### config.mk
export PLATFORM = asap7
export DESIGN_NAME = dtm_dmi_ctrl
export DESIGN_NICKNAME = d
export VERILOG_FILES = /design/src/rtl/dtm_dmi_ctrl.sv
export SDC_FILE = /design/constraint.sdc
export NUM_CORES = 1
export LEC_CHECK = 0
export ABC_AREA = 1
export BUFFER_PORTS_ARGS = -buffer_cell BUFx2_ASAP7_75t_R
export CAP_MARGIN = 30
export CORE_MARGIN = 1
export CORE_UTILIZATION = 44
export CORNER = BC
export CTS_CLUSTER_DIAMETER = 40
export DETAILED_ROUTE_END_ITERATION = 16
export MAX_ROUTING_LAYER = M5
export SLEW_MARGIN = 25
export SYNTH_ARGS = -nofsm -noshare
export SYNTH_HDL_FRONTEND = slang
export SYNTH_SLANG_ARGS = --single-unit
### constraint.sdc
# times in ps, capacitances in fF
create_clock -name tck_i -period 390 [get_ports tck_i]
set_input_delay 78 -clock tck_i [delete_from_list [all_inputs] [get_ports tck_i]]
set_output_delay 78 -clock tck_i [all_outputs]
set_load 2 [all_outputs]
### src/rtl/dtm_dmi_ctrl.sv
`default_nettype none
// ============================================================================
// Module   : dtm_dmi_ctrl
// Purpose  : DTM-side data-register controller behind the JTAG TAP. Owns the
//            DTMCS and DMI shift registers, converts TAP capture/shift/update
//            strobes into DMI request/response handshakes towards the Debug
//            Module, and tracks the sticky dmistat error state including
//            dmireset / dmihardreset handling.
// Ports    : tck_i/trst_i          clock, async active-high reset
//            dmi_clear_i           TAP in Test-Logic-Reset (sync clear)
//            capture_i/shift_i/update_i, tdi_i   TAP DR strobes and data
//            dtmcs_select_i/dmi_select_i         current IR decode
//            dtmcs_tdo_o/dmi_tdo_o               serial data out
//            dmi_req_*             request channel to the DM
//            dmi_resp_*            response channel from the DM
//            dmi_hardreset_o       one-cycle pulse resetting the DMI/DM side
// Options  : DTM_DMI_TIMEOUT_EN    abort requests that stay outstanding for
//                                  TIMEOUT_CYCLES tck cycles
// Revision : 1.0  initial release
// ============================================================================
module dtm_dmi_ctrl #(
   parameter int unsigned ABITS          = 7,
   parameter logic [2:0]  IDLE_CYCLES    = 3'd1,
   parameter logic [3:0]  DTM_VERSION    = 4'd1,
   parameter int unsigned TIMEOUT_CYCLES = 255
) (
   input  logic             tck_i,
   input  logic             trst_i,
   input  logic             dmi_clear_i,
   input  logic             capture_i,
   input  logic             shift_i,
   input  logic             update_i,
   input  logic             tdi_i,
   input  logic             dtmcs_select_i,
   input  logic             dmi_select_i,
   output logic             dtmcs_tdo_o,
   output logic             dmi_tdo_o,
   output logic             dmi_req_valid_o,
   input  logic             dmi_req_ready_i,
   output logic [ABITS-1:0] dmi_req_addr_o,
   output logic [1:0]       dmi_req_op_o,
   output logic [31:0]      dmi_req_data_o,
   input  logic             dmi_resp_valid_i,
   output logic             dmi_resp_ready_o,
   input  logic [31:0]      dmi_resp_data_i,
   input  logic [1:0]       dmi_resp_op_i,
   output logic             dmi_hardreset_o
);

   localparam int unsigned DMI_W = ABITS + 34;

   localparam logic [1:0] OP_NOP   = 2'd0;
   localparam logic [1:0] OP_READ  = 2'd1;
   localparam logic [1:0] OP_WRITE = 2'd2;
   localparam logic [1:0] OP_BUSY  = 2'd3;

   localparam logic [1:0] STICKY_NONE   = 2'd0;
   localparam logic [1:0] STICKY_FAILED = 2'd2;
   localparam logic [1:0] STICKY_BUSY   = 2'd3;

   localparam logic [5:0] ABITS_FIELD = 6'(ABITS);

   typedef enum logic [1:0] {
      ST_IDLE = 2'd0,
      ST_REQ  = 2'd1,
      ST_RESP = 2'd2
   } state_e;

   state_e           state_q,     state_d;
   logic [1:0]       sticky_q,    sticky_d;
   logic [ABITS-1:0] addr_q,      addr_d;
   logic [31:0]      data_q,      data_d;
   logic [1:0]       op_q,        op_d;
   logic [31:0]      dtmcs_sr_q,  dtmcs_sr_d;
   logic [DMI_W-1:0] dmi_sr_q,    dmi_sr_d;
   logic             hardreset_q, hardreset_d;

   // ------------------------------------------------------------------------
   // Decoded strobes and field views
   // ------------------------------------------------------------------------
   logic             busy;
   logic             dtmcs_cap, dtmcs_shift, dtmcs_upd;
   logic             dmi_cap,   dmi_shift,   dmi_upd;
   logic [31:0]      dtmcs_rdata;
   logic [ABITS-1:0] upd_addr;
   logic [31:0]      upd_data;
   logic [1:0]       upd_op;
   logic             resp_done;
   logic             timeout_hit;

   assign busy        = (state_q != ST_IDLE);
   assign dtmcs_cap   = capture_i & dtmcs_select_i;
   assign dtmcs_shift = shift_i   & dtmcs_select_i;
   assign dtmcs_upd   = update_i  & dtmcs_select_i;
   assign dmi_cap     = capture_i & dmi_select_i;
   assign dmi_shift   = shift_i   & dmi_select_i;
   assign dmi_upd     = update_i  & dmi_select_i;

   // dmireset/dmihardreset read back as zero; they only act on update.
   assign dtmcs_rdata = {14'b0, 1'b0, 1'b0, 1'b0, IDLE_CYCLES,
                         sticky_q, ABITS_FIELD, DTM_VERSION};

   assign upd_addr  = dmi_sr_q[DMI_W-1:34];
   assign upd_data  = dmi_sr_q[33:2];
   assign upd_op    = dmi_sr_q[1:0];

   assign resp_done = (state_q == ST_RESP) & dmi_resp_valid_i;

   // ------------------------------------------------------------------------
   // Optional request timeout
   // ------------------------------------------------------------------------
`ifdef DTM_DMI_TIMEOUT_EN
   localparam int unsigned CNT_W = $clog2(TIMEOUT_CYCLES + 1);

   logic [CNT_W-1:0] tmo_cnt_q, tmo_cnt_d;

   // A response arriving in the very last cycle still completes normally.
   assign timeout_hit = busy & ~resp_done &
                        (tmo_cnt_q == CNT_W'(TIMEOUT_CYCLES - 1));

   always_comb begin
      tmo_cnt_d = '0;
      if (busy && !timeout_hit) begin
         tmo_cnt_d = tmo_cnt_q + 1'b1;
      end
      if (dmi_clear_i || (dtmcs_upd && dtmcs_sr_q[17])) begin
         tmo_cnt_d = '0;
      end
   end

   always_ff @(posedge tck_i or posedge trst_i) begin
      if (trst_i) begin
         tmo_cnt_q <= '0;
      end else begin
         tmo_cnt_q <= tmo_cnt_d;
      end
   end
`else
   logic timeout_unused;

   // Without the timeout feature the FSM waits for the DM indefinitely.
   assign timeout_hit    = 1'b0;
   assign timeout_unused = (TIMEOUT_CYCLES != 0);
`endif

   // ------------------------------------------------------------------------
   // Next-state logic. Later assignments override earlier ones, which encodes
   // the priority: clear > hardreset > dmireset > busy/response sticky.
   // ------------------------------------------------------------------------
   always_comb begin
      state_d     = state_q;
      sticky_d    = sticky_q;
      addr_d      = addr_q;
      data_d      = data_q;
      op_d        = op_q;
      dtmcs_sr_d  = dtmcs_sr_q;
      dmi_sr_d    = dmi_sr_q;
      hardreset_d = 1'b0;

      // Shift registers
      if (dtmcs_cap) begin
         dtmcs_sr_d = dtmcs_rdata;
      end else if (dtmcs_shift) begin
         dtmcs_sr_d = {tdi_i, dtmcs_sr_q[31:1]};
      end

      if (dmi_cap) begin
         dmi_sr_d = {addr_q, data_q, (busy ? OP_BUSY : sticky_q)};
      end else if (dmi_shift) begin
         dmi_sr_d = {tdi_i, dmi_sr_q[DMI_W-1:1]};
      end

      // Request / response FSM
      unique case (state_q)
         ST_IDLE: begin
            if (dmi_upd && (sticky_q == STICKY_NONE) &&
                ((upd_op == OP_READ) || (upd_op == OP_WRITE))) begin
               addr_d  = upd_addr;
               data_d  = upd_data;
               op_d    = upd_op;
               state_d = ST_REQ;
            end
         end
         ST_REQ: begin
            if (dmi_req_ready_i) begin
               state_d = ST_RESP;
            end
         end
         ST_RESP: begin
            if (dmi_resp_valid_i) begin
               // Writes keep the written data visible on the next capture.
               if (op_q == OP_READ) begin
                  data_d = dmi_resp_data_i;
               end
               if ((dmi_resp_op_i != 2'd0) && (sticky_q != STICKY_BUSY)) begin
                  sticky_d = STICKY_FAILED;
               end
               state_d = ST_IDLE;
            end
         end
         default: begin
            state_d = ST_IDLE;
         end
      endcase

      // Touching the DMI register while a transaction is outstanding is a
      // busy error; an update is only checked if no error is pending yet.
      if (dmi_cap && busy) begin
         sticky_d = STICKY_BUSY;
      end
      if (dmi_upd && busy && (sticky_q == STICKY_NONE)) begin
         sticky_d = STICKY_BUSY;
      end

      if (timeout_hit) begin
         state_d     = ST_IDLE;
         hardreset_d = 1'b1;
         if (sticky_d != STICKY_BUSY) begin
            sticky_d = STICKY_FAILED;
         end
      end

      // dtmcs write: bit 16 = dmireset, bit 17 = dmihardreset
      if (dtmcs_upd) begin
         if (dtmcs_sr_q[16]) begin
            sticky_d = STICKY_NONE;
         end
         if (dtmcs_sr_q[17]) begin
            sticky_d    = STICKY_NONE;
            state_d     = ST_IDLE;
            hardreset_d = 1'b1;
         end
      end

      // Test-Logic-Reset: full clear without a hardreset pulse
      if (dmi_clear_i) begin
         state_d     = ST_IDLE;
         sticky_d    = STICKY_NONE;
         addr_d      = '0;
         data_d      = '0;
         op_d        = OP_NOP;
         dtmcs_sr_d  = '0;
         dmi_sr_d    = '0;
         hardreset_d = 1'b0;
      end
   end

   // ------------------------------------------------------------------------
   // State registers
   // ------------------------------------------------------------------------
   always_ff @(posedge tck_i or posedge trst_i) begin
      if (trst_i) begin
         state_q     <= ST_IDLE;
         sticky_q    <= STICKY_NONE;
         addr_q      <= '0;
         data_q      <= '0;
         op_q        <= OP_NOP;
         dtmcs_sr_q  <= '0;
         dmi_sr_q    <= '0;
         hardreset_q <= 1'b0;
      end else begin
         state_q     <= state_d;
         sticky_q    <= sticky_d;
         addr_q      <= addr_d;
         data_q      <= data_d;
         op_q        <= op_d;
         dtmcs_sr_q  <= dtmcs_sr_d;
         dmi_sr_q    <= dmi_sr_d;
         hardreset_q <= hardreset_d;
      end
   end

   // ------------------------------------------------------------------------
   // Outputs
   // ------------------------------------------------------------------------
   assign dtmcs_tdo_o      = dtmcs_sr_q[0];
   assign dmi_tdo_o        = dmi_sr_q[0];
   assign dmi_req_valid_o  = (state_q == ST_REQ);
   assign dmi_req_addr_o   = addr_q;
   assign dmi_req_op_o     = op_q;
   assign dmi_req_data_o   = data_q;
   assign dmi_resp_ready_o = (state_q == ST_RESP);
   assign dmi_hardreset_o  = hardreset_q;

endmodule
`default_nettype wire
# After elaboration in Yosys (flattened, before gate mapping)

Index checks and enable logic that the tools add are counted.

Flip-flop bits (word level): 119
Bits in latches: 0
Bits in writable memories: 0
ROM bits: 0
Input bits: 45
Logic and storage cells: 78
Memories kept: 0

Add/sub/neg operators: 0
$mul: 0
Divide/modulo/power cells: 0
Magnitude comparators: 0
Equal/unequal tests: 9
Shifts and indexed selects: 0
Multiplexer cells: 37
Bitwise operators: 6
Reductions and logical operators: 18

Operators by type and width:

| operator                                                                | number |
|---|---|
| 32-bit 2-to-1 mux                                                       | 7 |
| 41-bit 2-to-1 mux                                                       | 3 |
| 32-bit case mux with 2 select lines                                     | 1 |
| 2-bit 2-to-1 mux                                                        | 19 |
| 7-bit 2-to-1 mux                                                        | 3 |
| 3-bit nonzero test                                                      | 3 |
| 2-bit nonzero test                                                      | 4 |
| 1-bit bitwise AND                                                       | 6 |
| 2-bit by 1-bit equality test with 1-bit output, second input constant   | 3 |
| 1-bit logical AND                                                       | 6 |
| 3-bit inequality test, second input constant                            | 2 |
| 2-bit case mux with 3 select lines                                      | 1 |
| 2-bit equality test, second input constant                              | 2 |
| 2-bit logical NOT                                                       | 2 |
| 4-bit AND reduction                                                     | 1 |
| 1-bit 2-to-1 mux                                                        | 3 |
| 3-bit by 2-bit inequality test with 1-bit output, second input constant | 1 |
| 2-bit inequality test, second input constant                            | 1 |
| 2-bit AND reduction                                                     | 1 |
| 1-bit logical OR                                                        | 1 |

# Logic depth before layout (Yosys ltp)

Gate-level depths: netlist of the first run.

Word-level depth: 11
Gate-level depth with buffers: 8
Depth with buffers taken out: 7

# Worst setup path after synthesis of the first run

OpenSTA, ideal clock, no wires.

Path type: input -> register
From: input update_i
To: register data_q[24] (netlist: dmi_req_data_o[24])
Arrival time: 188.7 ps
Data required time: 375.0 ps
Path slack: 186.3 ps
Stages on the path: 6
Cells stage by stage: NAND2x1 > NOR2x1 > AOI21x1 > BUFx6f > NAND3x2 > NAND2x2

Word-level cells in the longest chain between the ends: 5

Ends and longest elaborated chain:

| what                                   | line | RTL |
|---|---|---|
| start, declared                        | 32   | `input logic update_i,` |
| 1-bit bitwise AND                      | 97   | `assign dmi_upd = update_i & dmi_select_i;` |
| 1-bit logical AND (2 in series)        | 176  | `if (dmi_upd && (sticky_q == STICKY_NONE) &&` |
| 3-bit inequality test (no source line) | --   |  |
| 4-bit AND reduction (no source line)   | --   |  |
| end signal, assigned                   | 265  | `data_q <= data_d;` |
| end, declared                          | 72   | `logic [31:0] data_q, data_d;` |

Every way passes these cells.
A chain may end at the register's enable or synchronous reset.

# Worst setup path in the final report of the first run

From: register state_q[0]
To: output dmi_resp_ready_o

Word-level cells in the longest chain between the ends: 1

Ends and longest elaborated chain:

| what                   | line | RTL |
|---|---|---|
| start, declared        | 69   | `state_e state_q, state_d;` |
| start signal, assigned | 262  | `state_q <= state_d;` |
| 2-bit equality test    | 282  | `assign dmi_resp_ready_o = (state_q == ST_RESP);` |
| end, declared          | 44   | `output logic dmi_resp_ready_o,` |

Every way passes these cells.

==> results of run 1 <==
==> routing by layer <==
layer,vias up,wire [um],share of wire (%),global-route usage (%)
M3,414,1030,48,16.7
M5,0,57,2.7,2.13
M2,4064,858,40,21.8
M4,60,188,8.8,2.50
M6,0,0,0,-
M1,2478,-,-,-
M7,-,0,0,-
==> worst min-delay path by stage <==
stage                                end  slack [ps]  depth (start not counted)
final                         state_q[0]          27                          2
after global routing          state_q[1]          29                          3
after CTS                     state_q[1]          29                          3
after detailed placement   dtmcs_sr_q[6]          38                          1
after global placement     dtmcs_sr_q[6]          38                          1
after floorplan           dtmcs_sr_q[12]          37                          1
==> power by group <==
| group | switching, W | internal, W |
|---|---|---|
| registers | 0.0000285 | 0.000327 |
| clock network | 0.000223 | 0.000278 |
| logic | 0.000146 | 0.0000913 |
==> cells in the final DEF, fill, tap and decap left out, drive strengths merged, types with 3 or more instances in the layout <==
cell       count
AND2           5
AND3          44
AO21          52
AOI21         36
BUF          123
DFFASRHQN    119
INV           93
NAND2         53
NAND3         33
NOR2           8
OA21          79
OAI21         51
OAI22         41
OR2            3
TIEHI        119
==> flip-flops by register name (all words and copies together) (netlist names) <==
signal / count
dmi_sr_q: 41
dtmcs_sr_q: 32
dmi_req_addr_o: 7
dmi_hardreset_o: 1
dmi_req_op_o: 2
sticky_q: 2
state_q: 2
dmi_req_data_o: 32
==> through the flow <==
stage	cell area, sq um	std cells	total power [W]
3_3_place_gp	117	944	0.000597
6_report	122	976	0.00109
4_1_cts	122	976	0.00110
3_5_place_dp	117	944	0.000599
5_1_grt	122	976	0.00113
2_1_floorplan	110	780	0.000562
==> cells by family after synthesis <==
family / share of synthesized area [%]
buffers and inverters: 7.95
xor gates and xnor gates: 0.153
AOI/OAI and AO/OA: 27.7
and+or+nand+nor: 21.2
DFF: 42.9
other: 0.0416
==> critical path, delay by kind of cell (launching register included) <==
family / cells / cell delay (ps)
simple gates: 1 / 56
buf+inv: 2 / 47
flops: 1 / 57
==> layout make-up <==
cell class	count	share of cell area (%)
Tap cell	112	2.69
Inverter	80	2.95
Multi-Input combinational cell	410	42.5
Sequential cell	119	37.1
Timing Repair Buffer	104	6.55
Tie cell	119	4.28
Clock inverter	13	0.972
Clock buffer	19	2.97
==> reports/summary.txt, run 1 <==
Final core occ = 52.2%
Area share of the largest cell type after synthesis = 42.9%
RSZ-0062 raised after global routing = false
CTS clk-pin slew, worst paths = 11 ps
Synth cell count leaders = DFFASRHQNx1 (119), OA21x2 (79), INVx1 (77)
Crit path from = state_q[0]
Worst R2R Path Depth = 6
Crit Path Class = register to output pin
Nets = 896
VDD IR max = 3.87 mV
R2r startpoint = state_q[0]
Pre-CTS setup slack = 111 ps
Hold Crit Class = input pin to asynchronous set/reset pin
Synth Warn # = 1
Worst-Margin Slew = 177 ps
Multi-input gate area = 51.6 sq um
Total gr overflow = 0
Die Y = 17.5 um
CTS max path bufs = 2
Share of layout cells above drive strength 1 = 35.6%
Vias in the first global route = 6612
Rows = 56
H-tree Lvls = 4
Min cycle time layout = 301 ps
Global-route wire length before repair = 3.44 mm
Fin worst setup slack = 89.2 ps
Capturing point of the worst reg2reg path = dmi_req_data_o[11]
Vias/cell = 7.19
Worst skew pair latency = 63 ps
Max-Cap Viols = 0
Yosys cell types = 29
Drt initial violations = 166
Final Hold Viols = 0
Ant. Diodes = 0
# setup viols final = 0
Area contributors post-synth = DFFASRHQNx1 (43%), NAND3x2 (8.9%), OA21x2 (7.7%)
Reg2Reg Setup Slack = 121 ps
Max FO, Critical Path = 33
Crit path DAT = 223 ps
Crit-path slowest cell = DFFASRHQNx1
Core area = 233 sq um
CTS Buf Count = 17
Synth Flop Type = DFFASRHQNx1
Fraction of registers with async set/reset = 100%
Placed wire-length estimate = 1.40 mm
Largest net degree at the start of global routing = 54
Post_cts resized = 0
Root Driver = BUFx4
Clock sinks = 119
Area occupied by registers = 45.1 sq um
Mean Syn Cell Area = 0.159 sq um
Mapped Cells = 662
Pleak = 59.4 nW
Critical-path cell list = NAND2x2, INVx1, BUFx2
Number of remaining DRC errors = 0
Max Transition Viols Final = 0
Status = finished clean
IO Port Bufs = 90
Pwr Density = 9000 nW/um^2
Setup TNS = 0 ps
Max_slew headroom = 44.5%
# Post-CTS Setup Buffers = 0
Yosys reg bits = 119
Critical path endpoint = dmi_resp_ready_o
GPL Wtd Cong = 0.594
# IOs = 91
Mapped Area = 105 sq um
Area leader, netlist = DFFASRHQNx1
Setup Skew = 4.15 ps
Sequential element share of the synthesized area = 42.9%
Fin crit share = 77.1%
Area Growth Syn to Fin = 15.7%
ANT nets after route = 0
Drt pass-1 iters = 4
Slowest Stage Delay on Critical Path = 57 ps
DR WL/cell = 2.19 um
CTS tree = built
Die width = 17.5 um
CTS Hold Bufs = 0
Required time of the critical path = 312 ps
Initial core utilization = 45.2%
Worst hold slack = 27.1 ps
Overall global routing resource usage = 11.4%
Fmax = 3320 MHz
Routed wire length = 2.13 mm
Detailed-route via count = 7016
Die area = 305 sq um
Crit end category = output pin
Count leader, synth = DFFASRHQNx1
Layout fillers = 1208
CP Launch Type = register
(Power assumes the default switching activity.)
==> inputs of run 2 (changes only) <==
--- a/config.mk
+++ b/config.mk
@@ -14,6 +14,7 @@
 export CTS_CLUSTER_DIAMETER = 40
 export DETAILED_ROUTE_END_ITERATION = 16
 export MAX_ROUTING_LAYER = M5
+export PLACE_DENSITY = 0.67
 export SLEW_MARGIN = 25
 export SYNTH_ARGS = -nofsm -noshare
 export SYNTH_HDL_FRONTEND = slang
==> constraint.sdc (replaced) <==
# times in ps, capacitances in fF
create_clock -name tck_i -period 250 [get_ports tck_i]
set_input_delay 50 -clock tck_i [delete_from_list [all_inputs] [get_ports tck_i]]
set_output_delay 50 -clock tck_i [all_outputs]
set_load 2 [all_outputs]
==> run 2 against run 1 <==
- hold slack worse by 23 ps
- global-route usage is 0.30 points lower
- power is 61% higher
- clock skew is 0.85 ps lower
- sequential cell count stayed put
- final cell count is 1.1% higher
- sequential share of layout area is 0.80 points lower
==> reports/summary.txt, run 2 (synthesized netlist as in run 1, its figures left out) <==
Placed wire-length estimate = 1.39 mm (-0.75%)
Worst hold slack = 3.72 ps (-23.3 ps)
Status = finished clean
Pre-CTS setup slack = 16.6 ps (-94.2 ps)
Drt initial violations = 143 (-14%)
CTS max path bufs = 2 (unchanged)
Max FO, Critical Path = 65 (+97%)
CTS clk-pin slew, worst paths = 11 ps (about the same)
CTS tree = built
Rows = 56 (unchanged)
CP Launch Type = register
# setup viols final = 0 (unchanged)
Number of remaining DRC errors = 0 (unchanged)
# IOs = 91 (unchanged)
VDD IR max = 6.70 mV (+73%)
Fin crit share = 94.1%
Cell area after layout = 124 sq um (+2.2%)
Die width = 17.5 um (unchanged)
Max reg flops = 41 (unchanged)
Total gr overflow = 0 (unchanged)
Multi-input gate area = 51.6 sq um (unchanged)
RSZ-0062 raised after global routing = false
Initial core utilization = 45.2% (unchanged)
Nets = 907 (+1.2%)
Pwr Density = 14200 nW/um^2 (+57%)
Worst skew pair latency = 61 ps (-2 ps)
Vias in the first global route = 6518 (-1.4%)
Setup Skew = 3.30 ps (-0.853 ps)
Crit Path Class = register to output pin
Die area = 305 sq um (unchanged)
Pleak = 63.5 nW (+6.9%)
Fin worst setup slack = 14.8 ps (-74.4 ps)
Hold Crit Class = input pin to register
DR WL/cell = 2.08 um (-4.8%)
Routed wire length = 2.05 mm (-3.7%)
Largest net degree at the start of global routing = 66 (+22%)
Global-route wire length before repair = 3.34 mm (-2.8%)
Required time of the critical path = 200 ps (-112 ps)
GPL Wtd Cong = 0.584 (-1.6%)
Placement Cell Area = 119 sq um (+1.7%)
Max-Cap Viols = 0 (unchanged)
H-tree Lvls = 4 (unchanged)
Detailed-route via count = 6822 (-2.8%)
CTS Buf Count = 17 (unchanged)
Clock sinks = 119 (unchanged)
Drt pass-1 iters = 3 (-1)
Die Y = 17.5 um (unchanged)
Area Growth Syn to Fin = 18.2%
Core area = 233 sq um (unchanged)
Biggest register = dmi_sr_q
Max Transition Viols Final = 0 (unchanged)
Max_slew headroom = 54.6% (+10 points)
IO Port Bufs = 90 (unchanged)
Min cycle time layout = 235 ps
Ant. Diodes = 0 (unchanged)
Root Driver = BUFx4
Overall global routing resource usage = 11.1% (-0.30 points)
Fmax = 4250 MHz
ANT nets after route = 0 (unchanged)
Crit path DAT = 185 ps (-38 ps)
Vias/cell = 6.91 (-3.8%)
Area occupied by registers = 45.1 sq um (unchanged)
Most frequent cells in the layout = DFFASRHQNx1 (119), TIEHIx1 (119), BUFx2 (91)
Final Hold Viols = 0 (unchanged)
Crit end category = output pin
Setup TNS = 0 ps (unchanged)
Layout fillers = 1184 (-2.0%)
Share of layout cells above drive strength 1 = 36.6% (+0.92 points)
Worst-Margin Slew = 145 ps (-32.0 ps)
==> run 2: power by group <==
part | internal (W) | switching [W] | leakage [nW] | total (W)
Combinational | 0.000149 | 0.000228 | 46.5 | 0.000377
Sequential | 0.000511 | 0.0000443 | 12.3 | 0.000555
Clock | 0.000505 | 0.000321 | 4.69 | 0.000826
Total | 0.00117 | 0.000594 | 63.5 | 0.00176
==> run 2: final timing paths <==
check                                     start                 end  cells after the start  slack, ps
min in group asynchronous                trst_i   dmi_req_data_o[6]                      3         10
max in group asynchronous                trst_i        dmi_sr_q[37]                      4        176
worst min-delay path            dmi_req_ready_i          state_q[1]                      3          4
worst max register to register       state_q[0]  dmi_req_data_o[16]                      7         38
worst min register to register    dtmcs_sr_q[0]       dtmcs_sr_q[0]                      1         39
worst max-delay path                 state_q[1]    dmi_resp_ready_o                      5         15
==> run 2: final cells by class <==
| class | count | area share (%) |
|---|---|---|
| timing repair buffer | 115 | 8.25 |
| tie | 119 | 4.19 |
| inverter | 80 | 2.90 |
| multi-input combinational | 410 | 41.6 |
| sequential | 119 | 36.3 |
| tap | 112 | 2.63 |
| clock buffer | 22 | 3.51 |
| clock inverter | 10 | 0.646 |
==> run 2: timing repair <==
action	4_1_cts	5_1_grt
hold buffers	1	0
pin swaps	0	0
setup endpoints to repair	1	1
setup buffers	2	0
hold endpoints to repair	18	0
resized for setup	0	1
==> run 2: metrics by stage <==
stage               total power [W]  std cells  util, %
finish                      0.00176        987     53.4
global route                0.00182        987     53.4
CTS                         0.00177        987     53.4
detailed placement         0.000941        952     51.1
global placement           0.000940        952     51.1
floorplan                  0.000875        780        -
==> run 2: layer usage <==
metal  GRT usage [%]  wire length (um)  vias up
M4              1.96               131       64
M7                 -                 0        -
M3              17.2              1040      300
M1                 -                 -     2499
M2              20.3               819     3959
M6                 -                 0        0
M5              2.30                58        0
==> run 2: worst max-delay path: stages (launching register included) <==
cell and delay [ps]:
DFFASRHQNx1 45, INVx2 11, NAND2x2 14, BUFx24 25
INVx2 10, BUFx2 17
==> inputs of run 3 (changes only) <==
--- a/config.mk
+++ b/config.mk
@@ -13,7 +13,6 @@
 export CORNER = BC
 export CTS_CLUSTER_DIAMETER = 40
 export DETAILED_ROUTE_END_ITERATION = 16
-export MAX_ROUTING_LAYER = M5
 export PLACE_DENSITY = 0.67
 export SLEW_MARGIN = 25
 export SYNTH_ARGS = -nofsm -noshare
==> run 3 against run 2 <==
- sequential power about the same
- critical path type unchanged
- hold slack improved by 5.1 ps
- die area unchanged
- largest cell class unchanged
==> reports/summary.txt, run 3 (synthesized netlist as in run 1, its figures left out) <==
Overall power = 0.00172 W (-2.4%)
Setup TNS = 0 ps (unchanged)
Max_slew headroom = 48.9% (-5.6 points)
H-tree Lvls = 4 (unchanged)
Max FO, Critical Path = 65 (unchanged)
Overall global routing resource usage = 8.60% (-2.5 points)
ANT nets after route = 0 (unchanged)
Die Y = 17.5 um (unchanged)
Global-route wire length before repair = 3.38 mm (+1.1%)
Pleak = 62.9 nW (-0.99%)
Vias in the first global route = 6535 (+0.26%)
Hold path depth = 4 (+1)
Max-Cap Viols = 0 (unchanged)
Max Transition Viols Final = 0 (unchanged)
RSZ-0062 raised after global routing = false
Worst hold slack = 8.80 ps (+5.08 ps)
Core area = 233 sq um (unchanged)
Layout fillers = 1190 (+0.51%)
Required time of the critical path = 200 ps (about the same)
Share of layout cells above drive strength 1 = 36.4% (-0.15 points)
Ant. Diodes = 0 (unchanged)
Dpl cells = 950 (-0.21%)
Post-route insts no fill = 985 (-0.20%)
Crit-path slowest cell = DFFASRHQNx1
Setup Skew = 4.90 ps (+1.60 ps)
Biggest register = dmi_sr_q
Worst skew pair latency = 64 ps (+3 ps)
Drt pass-1 iters = 3 (unchanged)
# IOs = 91 (unchanged)
CTS tree = built
IO Port Bufs = 90 (unchanged)
Crit Path Class = register to output pin
Placed wire-length estimate = 1.40 mm (+0.77%)
Crit path from = state_q[1]
Area occupied by registers = 45.1 sq um (unchanged)
Die width = 17.5 um (unchanged)
Reg2Reg Setup Slack = 20 ps (-18 ps)
CTS Buf Count = 17 (unchanged)
Max reg flops = 41 (unchanged)
Fmax = 4290 MHz (+0.84%)
GPL Wtd Cong = 0.538 (-7.9%)
Clock sinks = 119 (unchanged)
Initial core utilization = 45.2% (unchanged)
Worst-Margin Slew = 163 ps (+18.0 ps)
Pwr Density = 13800 nW/um^2 (-2.3%)
CTS max path bufs = 2 (unchanged)
CP Launch Type = register
Rows = 56 (unchanged)
Fin crit share = 93.3% (-0.78 points)
Final Hold Viols = 0 (unchanged)
Crit path DAT = 183 ps (-2 ps)
Root Driver = BUFx4
Total gr overflow = 0 (unchanged)
Critical-path cell list = INVx2, NAND2x2, BUFx24, INVx2, BUFx2
VDD IR max = 5.22 mV (-22%)
Most frequent cells in the layout = DFFASRHQNx1 (119), TIEHIx1 (119), BUFx2 (91)
Worst R2R Path Depth = 7 (unchanged)
Die area = 305 sq um (unchanged)
Crit end category = output pin
Slowest Stage Delay on Critical Path = 45 ps (about the same)
DR WL/cell = 2.13 um (+2.4%)
Detailed-route via count = 6953 (+1.9%)
Min-delay src = dmi_resp_valid_i
CTS clk-pin slew, worst paths = 12 ps (about the same)
Nets = 905 (-0.22%)
Number of remaining DRC errors = 0 (unchanged)
Status = finished clean
CP most frequent cell = INVx2
Min cycle time layout = 233 ps (-1.96 ps)
Largest net degree at the start of global routing = 66 (unchanged)
Hold Path End = state_q[1]
Multi-input gate area = 51.6 sq um (unchanged)
Drt initial violations = 171 (+20%)
Area Growth Syn to Fin = 18.1%
R2r startpoint = state_q[1]
# setup viols final = 0 (unchanged)
Hold Crit Class = input pin to register
Capturing point of the worst reg2reg path = dmi_req_data_o[5]
Vias/cell = 7.06 (+2.1%)
Routed wire length = 2.10 mm (+2.2%)
run 3: how the worst max path moves through the flow:
stage	end	slack, ps
detailed placement	dmi_req_data_o[22]	38
CTS	dmi_resp_ready_o	4
finish	dmi_resp_ready_o	17
global placement	dmi_req_data_o[22]	40
global route	dmi_resp_ready_o	1
floorplan	dmi_req_data_o[24]	57
run 3: routing by layer:
layer	global-route usage [%]	wire (um)	up-vias
M1	-	-	2498
M2	20.6	814	4032
M3	17.3	1070	354
M4	2.38	163	69
M5	1.90	51	0
M6	0	0	0
M7	0	0	-
run 3: metrics by stage:
stage	cell area [sq um]	utilization [%]	setup WS (ps)
after floorplan	110	-	57.1
final	124	53.3	16.8
after detailed placement	119	51.0	37.7
after global placement	119	51.0	39.8
after CTS	124	53.3	3.67
after global routing	124	53.3	0.981
run 3: final cells by class:
class / instances / area share, %
clock buffer: 17 / 2.71
clock inverter: 15 / 1.48
inverter: 80 / 2.90
multi-input combinational: 410 / 41.6
sequential: 119 / 36.4
tap: 112 / 2.63
tie: 119 / 4.19
timing repair buffer: 113 / 8.12
run 3: power by group:
part           internal [W]  switching [W]  total [W]
Clock              0.000419       0.000363   0.000783
Combinational      0.000150       0.000229   0.000379
Sequential         0.000510      0.0000447   0.000555
Total               0.00108       0.000637    0.00172
run 3: worst max-delay path, delay by kind of cell (launching register included):
kind / cells / cell delay [ps]
buffers and inverters: 4 / 59
DFF: 1 / 45
and+or+nand+nor: 1 / 14
run 3: repair_timing:
action                                  4_1_cts  5_1_grt
endpoints found under the setup margin        1        1
resized for setup                             0        1
endpoints found under the hold margin         1        0
setup buffers                                 2        0
hold buffers                                  1        0
